--- config.mk ---
export PLATFORM = asap7
export DESIGN_NAME = y86_fetch_unit
export DESIGN_NICKNAME = d
export VERILOG_FILES = /design/src/rtl/y86_fetch_unit.sv
export SDC_FILE = /design/constraint.sdc
export NUM_CORES = 1
export LEC_CHECK = 0
export BUFFER_PORTS_ARGS = -buffer_cell BUFx2_ASAP7_75t_R
export CAP_MARGIN = 20
export CORE_MARGIN = 2.5
export CORE_UTILIZATION = 57
export CORNER = BC
export DETAILED_ROUTE_END_ITERATION = 12
export PLACE_DENSITY = 0.84
export SLEW_MARGIN = 15
export SYNTH_ARGS = -nofsm -noshare
export SYNTH_HDL_FRONTEND = slang
export SYNTH_SLANG_ARGS = --single-unit
--- constraint.sdc ---
# times in ps, capacitances in fF
create_clock -name clk -period 583 [get_ports clk]
set_input_delay 174.9 -clock clk [delete_from_list [all_inputs] [get_ports clk]]
set_output_delay 174.9 -clock clk [all_outputs]
set_load 1 [all_outputs]
--- src/rtl/y86_fetch_unit.sv ---
// y86_fetch_unit: sequential Y86-64 fetch stage.
// Owns the architectural PC, reads the instruction at PC one byte at a time
// over a req/ack byte port, decodes icode/ifun/rA/rB/valC/valP, and holds the
// result (instr_valid) until the PC-update stage pulses pc_load.
// Optional feature macro: IMEM_BOUND_CHECK_EN (stop fetching at IMEM_SIZE and
// flag imem_error).
//
// Handshake: while in FETCH, imem_req stays high with a stable imem_addr until
// a cycle with imem_ack=1; that cycle transfers imem_rdata (zero-wait acks give
// one byte per cycle). imem_ack while imem_req=0 is ignored.
module y86_fetch_unit #(
  parameter logic [63:0] RESET_PC  = 64'h0,
  parameter int          IMEM_SIZE = 1024
) (
  input  logic        clk,
  input  logic        reset,
  input  logic        pc_load,
  input  logic [63:0] newpc_in,
  output logic        imem_req,
  output logic [63:0] imem_addr,
  input  logic        imem_ack,
  input  logic [7:0]  imem_rdata,
  output logic [63:0] pc,
  output logic [3:0]  icode,
  output logic [3:0]  ifun,
  output logic [3:0]  rA,
  output logic [3:0]  rB,
  output logic [63:0] valC,
  output logic [63:0] valP,
  output logic        instr_valid,
  output logic        instr_invalid,
  output logic        imem_error
);

`ifdef IMEM_BOUND_CHECK_EN
  localparam bit BOUND_EN = 1'b1;
`else
  localparam bit BOUND_EN = 1'b0;
`endif

  typedef enum logic {FETCH = 1'b0, DONE = 1'b1} state_t;

  state_t      state;
  state_t      state_next;
  logic [3:0]  byte_idx;
  logic [7:0]  byte_buf [0:9];

  // Merged view of the instruction bytes: stored bytes plus the byte arriving now.
  logic [7:0]  cur [0:9];
  logic [63:0] fetch_addr;
  logic        bound_hit;
  logic        take;
  logic        last;
  logic        finish;
  logic [3:0]  avail;
  logic [3:0]  f_icode;
  logic [3:0]  f_ifun;
  logic [3:0]  f_len;
  logic [3:0]  f_ra;
  logic [3:0]  f_rb;
  logic [63:0] f_valc;
  logic [63:0] f_valp;
  logic        f_invalid;

  function automatic logic [3:0] instr_len(input logic [3:0] ic);
    case (ic)
      4'h0, 4'h1, 4'h9:       instr_len = 4'd1;
      4'h2, 4'h6, 4'hA, 4'hB: instr_len = 4'd2;
      4'h3, 4'h4, 4'h5:       instr_len = 4'd10;
      4'h7, 4'h8:             instr_len = 4'd9;
      default:                instr_len = 4'd1;
    endcase
  endfunction

  function automatic logic has_regs(input logic [3:0] ic);
    case (ic)
      4'h2, 4'h3, 4'h4, 4'h5, 4'h6, 4'hA, 4'hB: has_regs = 1'b1;
      default:                                  has_regs = 1'b0;
    endcase
  endfunction

  // Request generation, byte merge and field decode of the instruction in flight.
  always_comb begin
    fetch_addr = pc + {60'b0, byte_idx};
    bound_hit  = BOUND_EN && (state == FETCH) && (fetch_addr >= 64'(IMEM_SIZE));
    imem_req   = (state == FETCH) && !bound_hit;
    imem_addr  = fetch_addr;
    take       = imem_req && imem_ack;

    for (int i = 0; i < 10; i++) begin
      cur[i] = byte_buf[i];
      if (take && (byte_idx == 4'(i))) cur[i] = imem_rdata;
    end

    // Unfetched slots are zero (buffer cleared per instruction), so a bound stop
    // before byte0 decodes as icode 0 with length 1, giving valP = pc + 1.
    f_icode   = cur[0][7:4];
    f_ifun    = cur[0][3:0];
    f_len     = instr_len(f_icode);
    avail     = byte_idx + {3'b0, take};
    f_invalid = (f_icode > 4'hB);
    f_ra      = 4'hF;
    f_rb      = 4'hF;
    if (has_regs(f_icode) && (avail >= 4'd2)) begin
      f_ra = cur[1][7:4];
      f_rb = cur[1][3:0];
    end
    case (f_icode)
      4'h3, 4'h4, 4'h5: f_valc = {cur[9], cur[8], cur[7], cur[6], cur[5], cur[4], cur[3], cur[2]};
      4'h7, 4'h8:       f_valc = {cur[8], cur[7], cur[6], cur[5], cur[4], cur[3], cur[2], cur[1]};
      default:          f_valc = 64'h0;
    endcase
    f_valp = pc + {60'b0, f_len};

    last   = take && (byte_idx == (f_len - 4'd1));
    finish = last || bound_hit;
  end

  // Next-state logic: FETCH until the last byte (or a bound stop), DONE until pc_load.
  always_comb begin
    state_next = state;
    case (state)
      FETCH:   if (finish)  state_next = DONE;
      DONE:    if (pc_load) state_next = FETCH;
      default: state_next = FETCH;
    endcase
  end

  // State register.
  always_ff @(posedge clk) begin
    if (reset) state <= FETCH;
    else       state <= state_next;
  end

  // Datapath: PC, byte buffer and registered decode outputs.
  always_ff @(posedge clk) begin
    if (reset) begin
      pc            <= RESET_PC;
      byte_idx      <= 4'd0;
      icode         <= 4'h0;
      ifun          <= 4'h0;
      rA            <= 4'hF;
      rB            <= 4'hF;
      valC          <= 64'h0;
      valP          <= 64'h0;
      instr_valid   <= 1'b0;
      instr_invalid <= 1'b0;
      imem_error    <= 1'b0;
      for (int i = 0; i < 10; i++) byte_buf[i] <= 8'h0;
    end else if (state == FETCH) begin
      if (take) begin
        for (int i = 0; i < 10; i++) begin
          if (byte_idx == 4'(i)) byte_buf[i] <= imem_rdata;
        end
        byte_idx <= byte_idx + 4'd1;
      end
      if (finish) begin
        icode         <= f_icode;
        ifun          <= f_ifun;
        rA            <= f_ra;
        rB            <= f_rb;
        valC          <= f_valc;
        valP          <= f_valp;
        instr_valid   <= 1'b1;
        instr_invalid <= f_invalid && !bound_hit;
        imem_error    <= bound_hit;
      end
    end else if (pc_load) begin
      pc            <= newpc_in;
      byte_idx      <= 4'd0;
      instr_valid   <= 1'b0;
      instr_invalid <= 1'b0;
      imem_error    <= 1'b0;
      for (int i = 0; i < 10; i++) byte_buf[i] <= 8'h0;
    end
  end

endmodule

==> reports/qor.yml, run 1 <==
slowest_delay_ps: 52
crit_chain: "OR4x1, OR5x2, OR3x1, OR4x1, OR4x1, OR5x1, OR3x1, AND2x2, BUFx2"
multi_input_area_um2: 120
start_kind: "register"
syn_area_um2: 228
initial_core_util_pct: 58.0
yosys_warnings: 1
fin_crit_ps: 572
netSwitchingPower_w: 0.000788
post-dp-hpwl_um: 5060
pin_count: 352
seqPwrFrac_pct: 40.2
dieHeight_um: 25.0
seqCellArea_um2: 86.1
peakVddDrop_mv: 3.29
drive_above_1_share_pct: 43.6
grt.total_usage_pct: 12.2
wl_per_cell_um: 2.94
clkSinkCount: 295
cts_tree: "done"
timing.fmax_mhz: 1750
numPortBuffers: 350
ant_nets: 0
postSynthCellCount: 1843
clk_pin_slew_ps: 13
rows: 73
areaGrowthSynthToFinish_pct: 13.5
slew_viol_final: 0
dr.pass1.iters: 5
die_w_um: 25.0
yosysUniqueCellTypes: 36
grt_pass1_wl_um: 9630
core_area_um2: 394
cp_slowest_cell: "OR5x2"
synth-seq-cells: 295
worst_pin_slew_ps: 214
worstHoldPathType: "reg2reg"
drc: 0
cts_buffers: 36
overflow: 0
rsz0062_at_grt: "no"
drt_iter0_drc: 715
diodes: 0
p_sw_share_pct: 30.6
crit_type: "reg2out"
total_power_w: 0.00257
cap_violations: 0
routed_wl_um: 6670
yosysSeqAreaShare_pct: 37.6
layout.nets: 2174
vias_per_cell: 8.36
finalHoldViolations: 0
tns_ps: 0
skew_ps: 6.17
grt_pass1_vias: 16447
final_min_period_over_clock_period_pct: 98.1
clk_latency_ps: 76
required_ps: 408
grt_max_degree: 106
clk_path_buf_depth: 3
async_flop_share_pct: 0
p_leak_nw: 173
p_comb_share_pct: 32.1
cp_max_fo: 8
finalSetupViolCount: 0
r2r-start: "byte_idx[1]"
crit_top_cell: "OR4x1"
gp_routability_congestion: 0.666
p_per_area_nw_per_um2: 9930
power.internal_w: 0.00179
fillers: 1965
root_buffer: "BUFx4"
synth_top_flop_cell: "DFFHQNx1"
crit_path_end_kind: "output pin"
syn-num-nets: 1921
outcome: "finished, final reports clean"
cp-startpoint: "pc[8]"
max-slew-margin-rel_pct: 33.1
hp-start: "instr_invalid"
synth_area_per_cell_um2: 0.124
vias: 18943
power_frac_clock_pct: 27.7
die_area_um2: 626
cp.arrival_ps: 397
cts_max_level: 2
## final cells by class
class / count / share of cell area, %
well taps: 146 / 1.64
flip-flops and latches: 295 / 33.2
clock buffers: 62 / 3.76
clock inverters: 1 / 0.135
multi-input cells: 1140 / 46.1
inverters: 239 / 4.05
tie cells: 1 / 0.0169
repair buffers: 383 / 11.1
## synth_stat cells, types with 3 or more instances
cell type  number  area (µm²)
INVx1         239        10.5
NOR3x1          7        1.12
AO32x1         10        1.17
DFFHQNx1      295        86.0
OAI21x1        32        3.73
OR3x1          94        8.22
AOI21x1        31        3.62
NOR2x1         67        5.86
OR5x1          32        3.73
OA211x2       166        19.4
OA21x2         81        8.27
NAND2x1       102        8.92
AND3x1         30        2.62
AOI211x1        3       0.525
BUFx3           6       0.525
AND4x1          7       0.714
BUFx6f          3       0.437
AND2x2        119        10.4
BUFx2         158        11.5
AO21x1        131        11.5
OR4x1          54        5.51
AO221x1        66        9.62
AND5x1          3       0.350
XNOR2x2        53        8.50
OR2x2          36        3.15
MAJx2           6       0.787
## what timing repair did
action                                  4_1_cts  5_1_grt
endpoints found under the setup margin        5        4
gates resized for setup                       9        0
setup buffers                                 8        5
pin swaps                                     4        7
hold buffers                                  0        0
## flip-flops by register name, summed over array words and instances (netlist names)
name and count:
rB 4, valC 64, state 1, ifun 4, instr_invalid 1, byte_buf 80, icode 4, rA 4
pc 64, instr_valid 1, valP 64, byte_idx 4
## worst max-delay path: cells and delay by family, from the launching register on
| kind | cells | cell delay [ps] |
|---|---|---|
| buffers and inverters | 1 | 13 |
| flip-flops | 1 | 47 |
| AND/OR/NAND/NOR | 8 | 257 |
## cells by family after synthesis
logic type               Yosys count  synth area share, %
other                              1               0.0191
AND/OR/NAND/NOR                  553                 22.3
adder cells (fa/ha/maj)            8                0.523
XOR/XNOR                          55                 3.86
AO/OA/AOI/OAI                    524                 25.6
flip-flops                       295                 37.6
buffers and inverters            407                 10.1
## routing by layer
layer / up-vias / track usage (%) / wire length (µm)
M1: 6860 / - / -
M4: 317 / 8.72 / 1340
M2: 9865 / 24.9 / 2040
M6: 0 / 0 / 4
M5: 4 / 3.57 / 349
M7: - / 0 / 0
M3: 1897 / 23.0 / 2950
## through the flow
stage | setup slack, ps | utilization, % | hold WS (ps) | cells | area (µm²)
2_1_floorplan | 46.7 | - | 43.6 | 1843 | 228
3_3_place_gp | 10.1 | 63.0 | 45.4 | 2191 | 248
3_5_place_dp | -0.710 | 63.0 | 44.9 | 2191 | 248
4_1_cts | 4.33 | 65.7 | 45.6 | 2262 | 259
5_1_grt | 1.33 | 65.8 | 48.5 | 2267 | 259
6_report | 11.3 | 65.8 | 45.8 | 2267 | 259
## power groups by stage
| stage | sequential (W) | clock [W] | combinational (W) |
|---|---|---|---|
| 2_1_floorplan | 0.00103 | 0 | 0.000636 |
| 3_3_place_gp | 0.00106 | 0 | 0.000812 |
| 3_5_place_dp | 0.00106 | 0 | 0.000819 |
| 4_1_cts | 0.00103 | 0.000712 | 0.000826 |
| 5_1_grt | 0.00104 | 0.000737 | 0.000865 |
| 6_report | 0.00103 | 0.000714 | 0.000826 |
## final timing paths
path / end / slack [ps] / cells after the start
setup / recovery: imem_addr[53] / 11 / 9
hold / removal: instr_invalid / 46 / 2
setup reg to reg: valP[60] / 121 / 15
hold reg to reg: instr_invalid / 46 / 2
## placed cells by master (no fill, tap or decap), drive strengths merged
cell	Yosys	final
MAJ	6	6
NOR3	7	7
OA21	81	81
FA	2	2
AOI21	31	31
OR4	54	54
AO221	66	66
OA211	166	166
AOI211	3	3
AND2	119	119
AO32	10	10
AO21	131	131
OA22	1	1
AND4	7	7
BUF	168	445
AND5	3	3
AOI221	1	1
DFFHQN	295	295
OAI21	32	32
NAND3	1	1
INV	239	239
XNOR2	53	53
XOR2	2	2
OA31	1	1
CKINVDC	0	1
TIELO	1	1
AOI22	1	1
OR3	95	95
OR2	36	36
NAND2	102	102
OR5	32	32
AND3	30	30
NOR2	67	67
(Power assumes the default switching activity.)
==> run 2, diff against run 1 <==
--- a/config.mk
+++ b/config.mk
@@ -5,7 +5,7 @@
 export SDC_FILE = /design/constraint.sdc
 export NUM_CORES = 1
 export LEC_CHECK = 0
-export BUFFER_PORTS_ARGS = -buffer_cell BUFx2_ASAP7_75t_R
+export BUFFER_PORTS_ARGS = -buffer_cell BUFx4_ASAP7_75t_R
 export CAP_MARGIN = 20
 export CORE_MARGIN = 2.5
 export CORE_UTILIZATION = 57
==> reports/qor.yml, run 2 (synthesis results as in run 1) <==
outcome: "finished, final reports clean"
clk_path_buf_depth: 3
drc: 0
p_sw_share_pct: 30.0
power.internal_w: 0.00181
cp.arrival_ps: 399
required_ps: 408
grt.total_usage_pct: 12.5
diodes: 0
cts_max_level: 2
worstHoldPathType: "reg2reg"
start_kind: "register"
cts_buffers: 35
crit_path_end_kind: "output pin"
pre_cts_ws_ps: 10.2
routed_wl_um: 6790
final_common_cell: "BUFx4"
slew_viol_final: 0
cts_tree: "done"
slowest_delay_ps: 38
drive_above_1_share_pct: 43.1
root_buffer: "BUFx4"
finalHoldViolations: 0
overflow: 0
initial_core_util_pct: 58.0
gp_routability_congestion: 0.660
dr.pass1.iters: 5
timing.fmax_mhz: 1740
worst_hold_slack_ps: 45.4
peakVddDrop_mv: 3.26
clkSinkCount: 295
placed_area_um2: 259
drt_iter0_drc: 598
numPortBuffers: 350
grt_pass1_vias: 16397
grt_max_degree: 132
worst_pin_slew_ps: 190
fin_crit_ps: 574
netSwitchingPower_w: 0.000778
p_comb_share_pct: 35.2
power_frac_clock_pct: 24.8
setup_ws_ps: 9.18
core_area_um2: 394
pin_count: 352
vias: 18960
clk_latency_ps: 76
max-slew-margin-rel_pct: 40.8
final_cell_mix: "BUFx4, DFFHQNx1, INVx1"
crit_type: "reg2out"
seqPwrFrac_pct: 40.0
p_leak_nw: 184
post-dp-hpwl_um: 5140
crit_chain: "OR2x2, INVx1, FAx1, MAJx2, MAJx2, OR3x1, OR4x1, OR4x1, OR5x1, OR3x1, AND2x2, BUFx4"
fin_area_um2: 268
die_w_um: 25.0
largest_reg_flops: 80
finalSetupViolCount: 0
final_min_period_over_clock_period_pct: 98.4
dieHeight_um: 25.0
die_area_um2: 626
rows: 73
clk_pin_slew_ps: 12
ant_nets: 0
layout.nets: 2172
cap_violations: 0
skew_ps: 6.26
vias_per_cell: 8.38
cp_max_fo: 3
regMostFlops: "byte_buf"
areaGrowthSynthToFinish_pct: 17.3
p_per_area_nw_per_um2: 9670
cp_slowest_cell: "DFFHQNx1"
grt_pass1_wl_um: 9780
wl_per_cell_um: 3.00
[run 2: what timing repair did]
action | 4_1_cts | 5_1_grt
setup endpoints to repair | 5 | 7
hold buffers | 0 | 0
gates resized for setup | 2 | 1
pin swaps | 5 | 6
setup buffers | 5 | 4
[run 2: routing by layer]
| metal | vias up | wire, µm | GRT usage [%] |
|---|---|---|---|
| M5 | 14 | 335 | 3.61 |
| M6 | 0 | 9 | 0 |
| M2 | 10032 | 2090 | 25.7 |
| M7 | - | 0 | 0 |
| M4 | 280 | 1340 | 8.76 |
| M1 | 6853 | - | - |
| M3 | 1781 | 3010 | 23.4 |
[run 2: power by group through the flow]
stage | registers [W] | clock network [W] | logic [W]
finish | 0.00104 | 0.000642 | 0.000912
global route | 0.00104 | 0.000668 | 0.000951
CTS | 0.00103 | 0.000642 | 0.000912
detailed placement | 0.00106 | 0 | 0.000908
global placement | 0.00106 | 0 | 0.000901
floorplan | 0.00103 | 0 | 0.000636
[run 2: cell type report]
class,instances,area [µm²]
Inverter,239,10.5
Fill cell,2019,126
Tie cell,1,0.0437
Sequential cell,295,86.0
Multi-Input combinational cell,1140,120
Timing Repair Buffer,382,38.9
Clock inverter,2,0.190
Tap cell,146,4.26
Clock buffer,57,8.46
[run 2: metrics by stage]
step           utilization [%]  instances  setup TNS, ps  total power, W
2_1_floorplan                -       1843              0         0.00167
3_3_place_gp              65.6       2194              0         0.00196
3_5_place_dp              65.6       2194              0         0.00197
4_1_cts                   68.0       2258              0         0.00259
5_1_grt                   68.1       2262          -1.37         0.00266
6_report                  68.1       2262              0         0.00259
[run 2: path summary, 6_finish.rpt]
kind / start / end / slack (ps) / cells past startpoint
worst max-delay path: byte_idx[0] / imem_addr[53] / 9 / 12
worst min-delay path: instr_invalid / instr_invalid / 45 / 2
worst max register to register: byte_idx[0] / valP[52] / 132 / 16
worst min register to register: instr_invalid / instr_invalid / 45 / 2
[run 2: worst max-delay path: cells and delay by family, from the launching register on]
| family | cells | cell delay, ps |
|---|---|---|
| adders and majority gates | 3 | 68 |
| and+or+nand+nor | 7 | 188 |
| DFF | 1 | 38 |
| buffers and inverters | 2 | 28 |
==> run 3, diff against run 2 <==
--- a/config.mk
+++ b/config.mk
@@ -12,6 +12,7 @@
 export CORNER = BC
 export DETAILED_ROUTE_END_ITERATION = 12
 export PLACE_DENSITY = 0.84
+export REMOVE_ABC_BUFFERS = 1
 export SLEW_MARGIN = 15
 export SYNTH_ARGS = -nofsm -noshare
 export SYNTH_HDL_FRONTEND = slang
==> reports/qor.yml, run 3 (synthesis results as in run 1) <==
gp_routability_congestion: 0.649
cts_max_level: 2
rows: 73
areaGrowthSynthToFinish_pct: 17.7
core_area_um2: 394
final_min_period_over_clock_period_pct: 98.8
clk_pin_slew_ps: 12
p_per_area_nw_per_um2: 9660
pin_count: 352
start_kind: "register"
grt.total_usage_pct: 12.4
initial_core_util_pct: 58.0
p_leak_nw: 185
regMostFlops: "byte_buf"
grt_max_degree: 79
wl_m2_um: 2030
finalHoldViolations: 0
drt_iter0_drc: 565
slew_viol_final: 0
fin_crit_ps: 576
dr.pass1.iters: 5
whs_path_depth: 2
diodes: 0
worstHoldPathType: "reg2reg"
ff2ff_path_depth: 15
post-dp-hpwl_um: 4990
root_buffer: "BUFx4"
cap_violations: 0
die_w_um: 25.0
power.internal_w: 0.00181
worst_pin_slew_ps: 209
required_ps: 408
cts_tree: "done"
numPortBuffers: 350
layout.nets: 2179
peakVddDrop_mv: 3.26
timing.fmax_mhz: 1740
overflow: 0
crit_type: "reg2out"
final_cell_mix: "BUFx4, DFFHQNx1, INVx1"
p_sw_share_pct: 30.2
max-slew-margin-rel_pct: 34.8
drive_above_1_share_pct: 43.5
crit_path_end_kind: "output pin"
clk_latency_ps: 77
grt_pass1_vias: 16684
die_area_um2: 626
wl_per_cell_um: 2.97
ant_nets: 0
outcome: "finished, final reports clean"
clkSinkCount: 295
routed-wl-m3_um: 3060
grt_pass1_wl_um: 9830
cts_buffers: 36
p_comb_share_pct: 35.2
seqPwrFrac_pct: 39.8
netSwitchingPower_w: 0.000786
routed_wl_um: 6740
cp.arrival_ps: 401
fillers: 1977
wl_m4_um: 1220
finalSetupViolCount: 0
clk_path_buf_depth: 3
pre_cts_ws_ps: 19.8
largest_reg_flops: 80
power_frac_clock_pct: 25.0
drc: 0
vias_per_cell: 8.37
vias: 19018
skew_ps: 6.03
cp_max_fo: 12
dieHeight_um: 25.0
final_common_cell: "BUFx4"
setup_ws_ps: 6.84
total_power_w: 0.00260
run 3: changes by cell type in the layout (fill, tap and decap cells not counted), moves of 2 or more:
cell / delta
BUFx2: -6
BUFx3: +8
BUFx4f: +9
BUFx6f: -3
INVx1: -2
INVx2: +2
INVx3: +2
run 3: final timing paths:
path,start,endpoint,slack [ps]
worst min register to register,valP[5],valP[5],47
worst min-delay path,valP[5],valP[5],47
worst max register to register,byte_idx[1],valP[52],148
worst max-delay path,pc[10],imem_addr[56],7
run 3: what timing repair did:
action,4_1_cts,5_1_grt
setup buffers,5,8
hold buffers,0,0
cloned,0,0
pin swaps,4,9
gates resized for setup,2,3
setup endpoints to repair,5,8
run 3: power groups by stage:
stage	clock [W]	sequential, W	combinational (W)
2_1_floorplan	0	0.00105	0.000604
3_3_place_gp	0	0.00106	0.000903
3_5_place_dp	0	0.00106	0.000911
4_1_cts	0.000650	0.00103	0.000914
5_1_grt	0.000678	0.00104	0.000956
6_report	0.000650	0.00103	0.000915
run 3: metal layers:
| metal | vias up | part of all wire, % | global-route usage [%] |
|---|---|---|---|
| M7 | - | 0 | 0 |
| M6 | 0 | 0.15 | 0 |
| M5 | 10 | 6.2 | 4.51 |
| M4 | 314 | 18 | 7.77 |
| M3 | 1838 | 45 | 24.1 |
| M2 | 9986 | 30 | 24.5 |
| M1 | 6870 | - | - |
run 3: stage by stage:
step                instance area [µm²]  utilization [%]  hold slack (ps)  TNS, ps  instances
detailed placement                  259             65.7             46.1        0       2196
finish                              269             68.3             46.9        0       2272
global route                        269             68.3             48.2    -1.55       2272
CTS                                 268             68.1             46.7        0       2264
floorplan                           216                -             43.2    -7200       1675
global placement                    259             65.7             45.6        0       2196
run 3: cell type report:
cell class / instances / area (µm²) / share of cell area (%)
Tie cell: 1 / 0.0437 / 0.0163
Clock buffer: 58 / 8.46 / 3.14
Tap cell: 146 / 4.26 / 1.58
Multi-Input combinational cell: 1140 / 120 / 44.5
Timing Repair Buffer: 388 / 39.6 / 14.7
Clock inverter: 5 / 0.437 / 0.163
Inverter: 239 / 10.5 / 3.91
Sequential cell: 295 / 86.0 / 32.0
run 3: worst max-delay path: stages, from the launching register on:
cell and delay, ps:
DFFHQNx1 55, OR3x1 31, OR3x1 50, OR3x1 51, OR3x1 36, OR3x1 33, INVx1 15, AO21x1 16
AND2x2 15, BUFx4 17
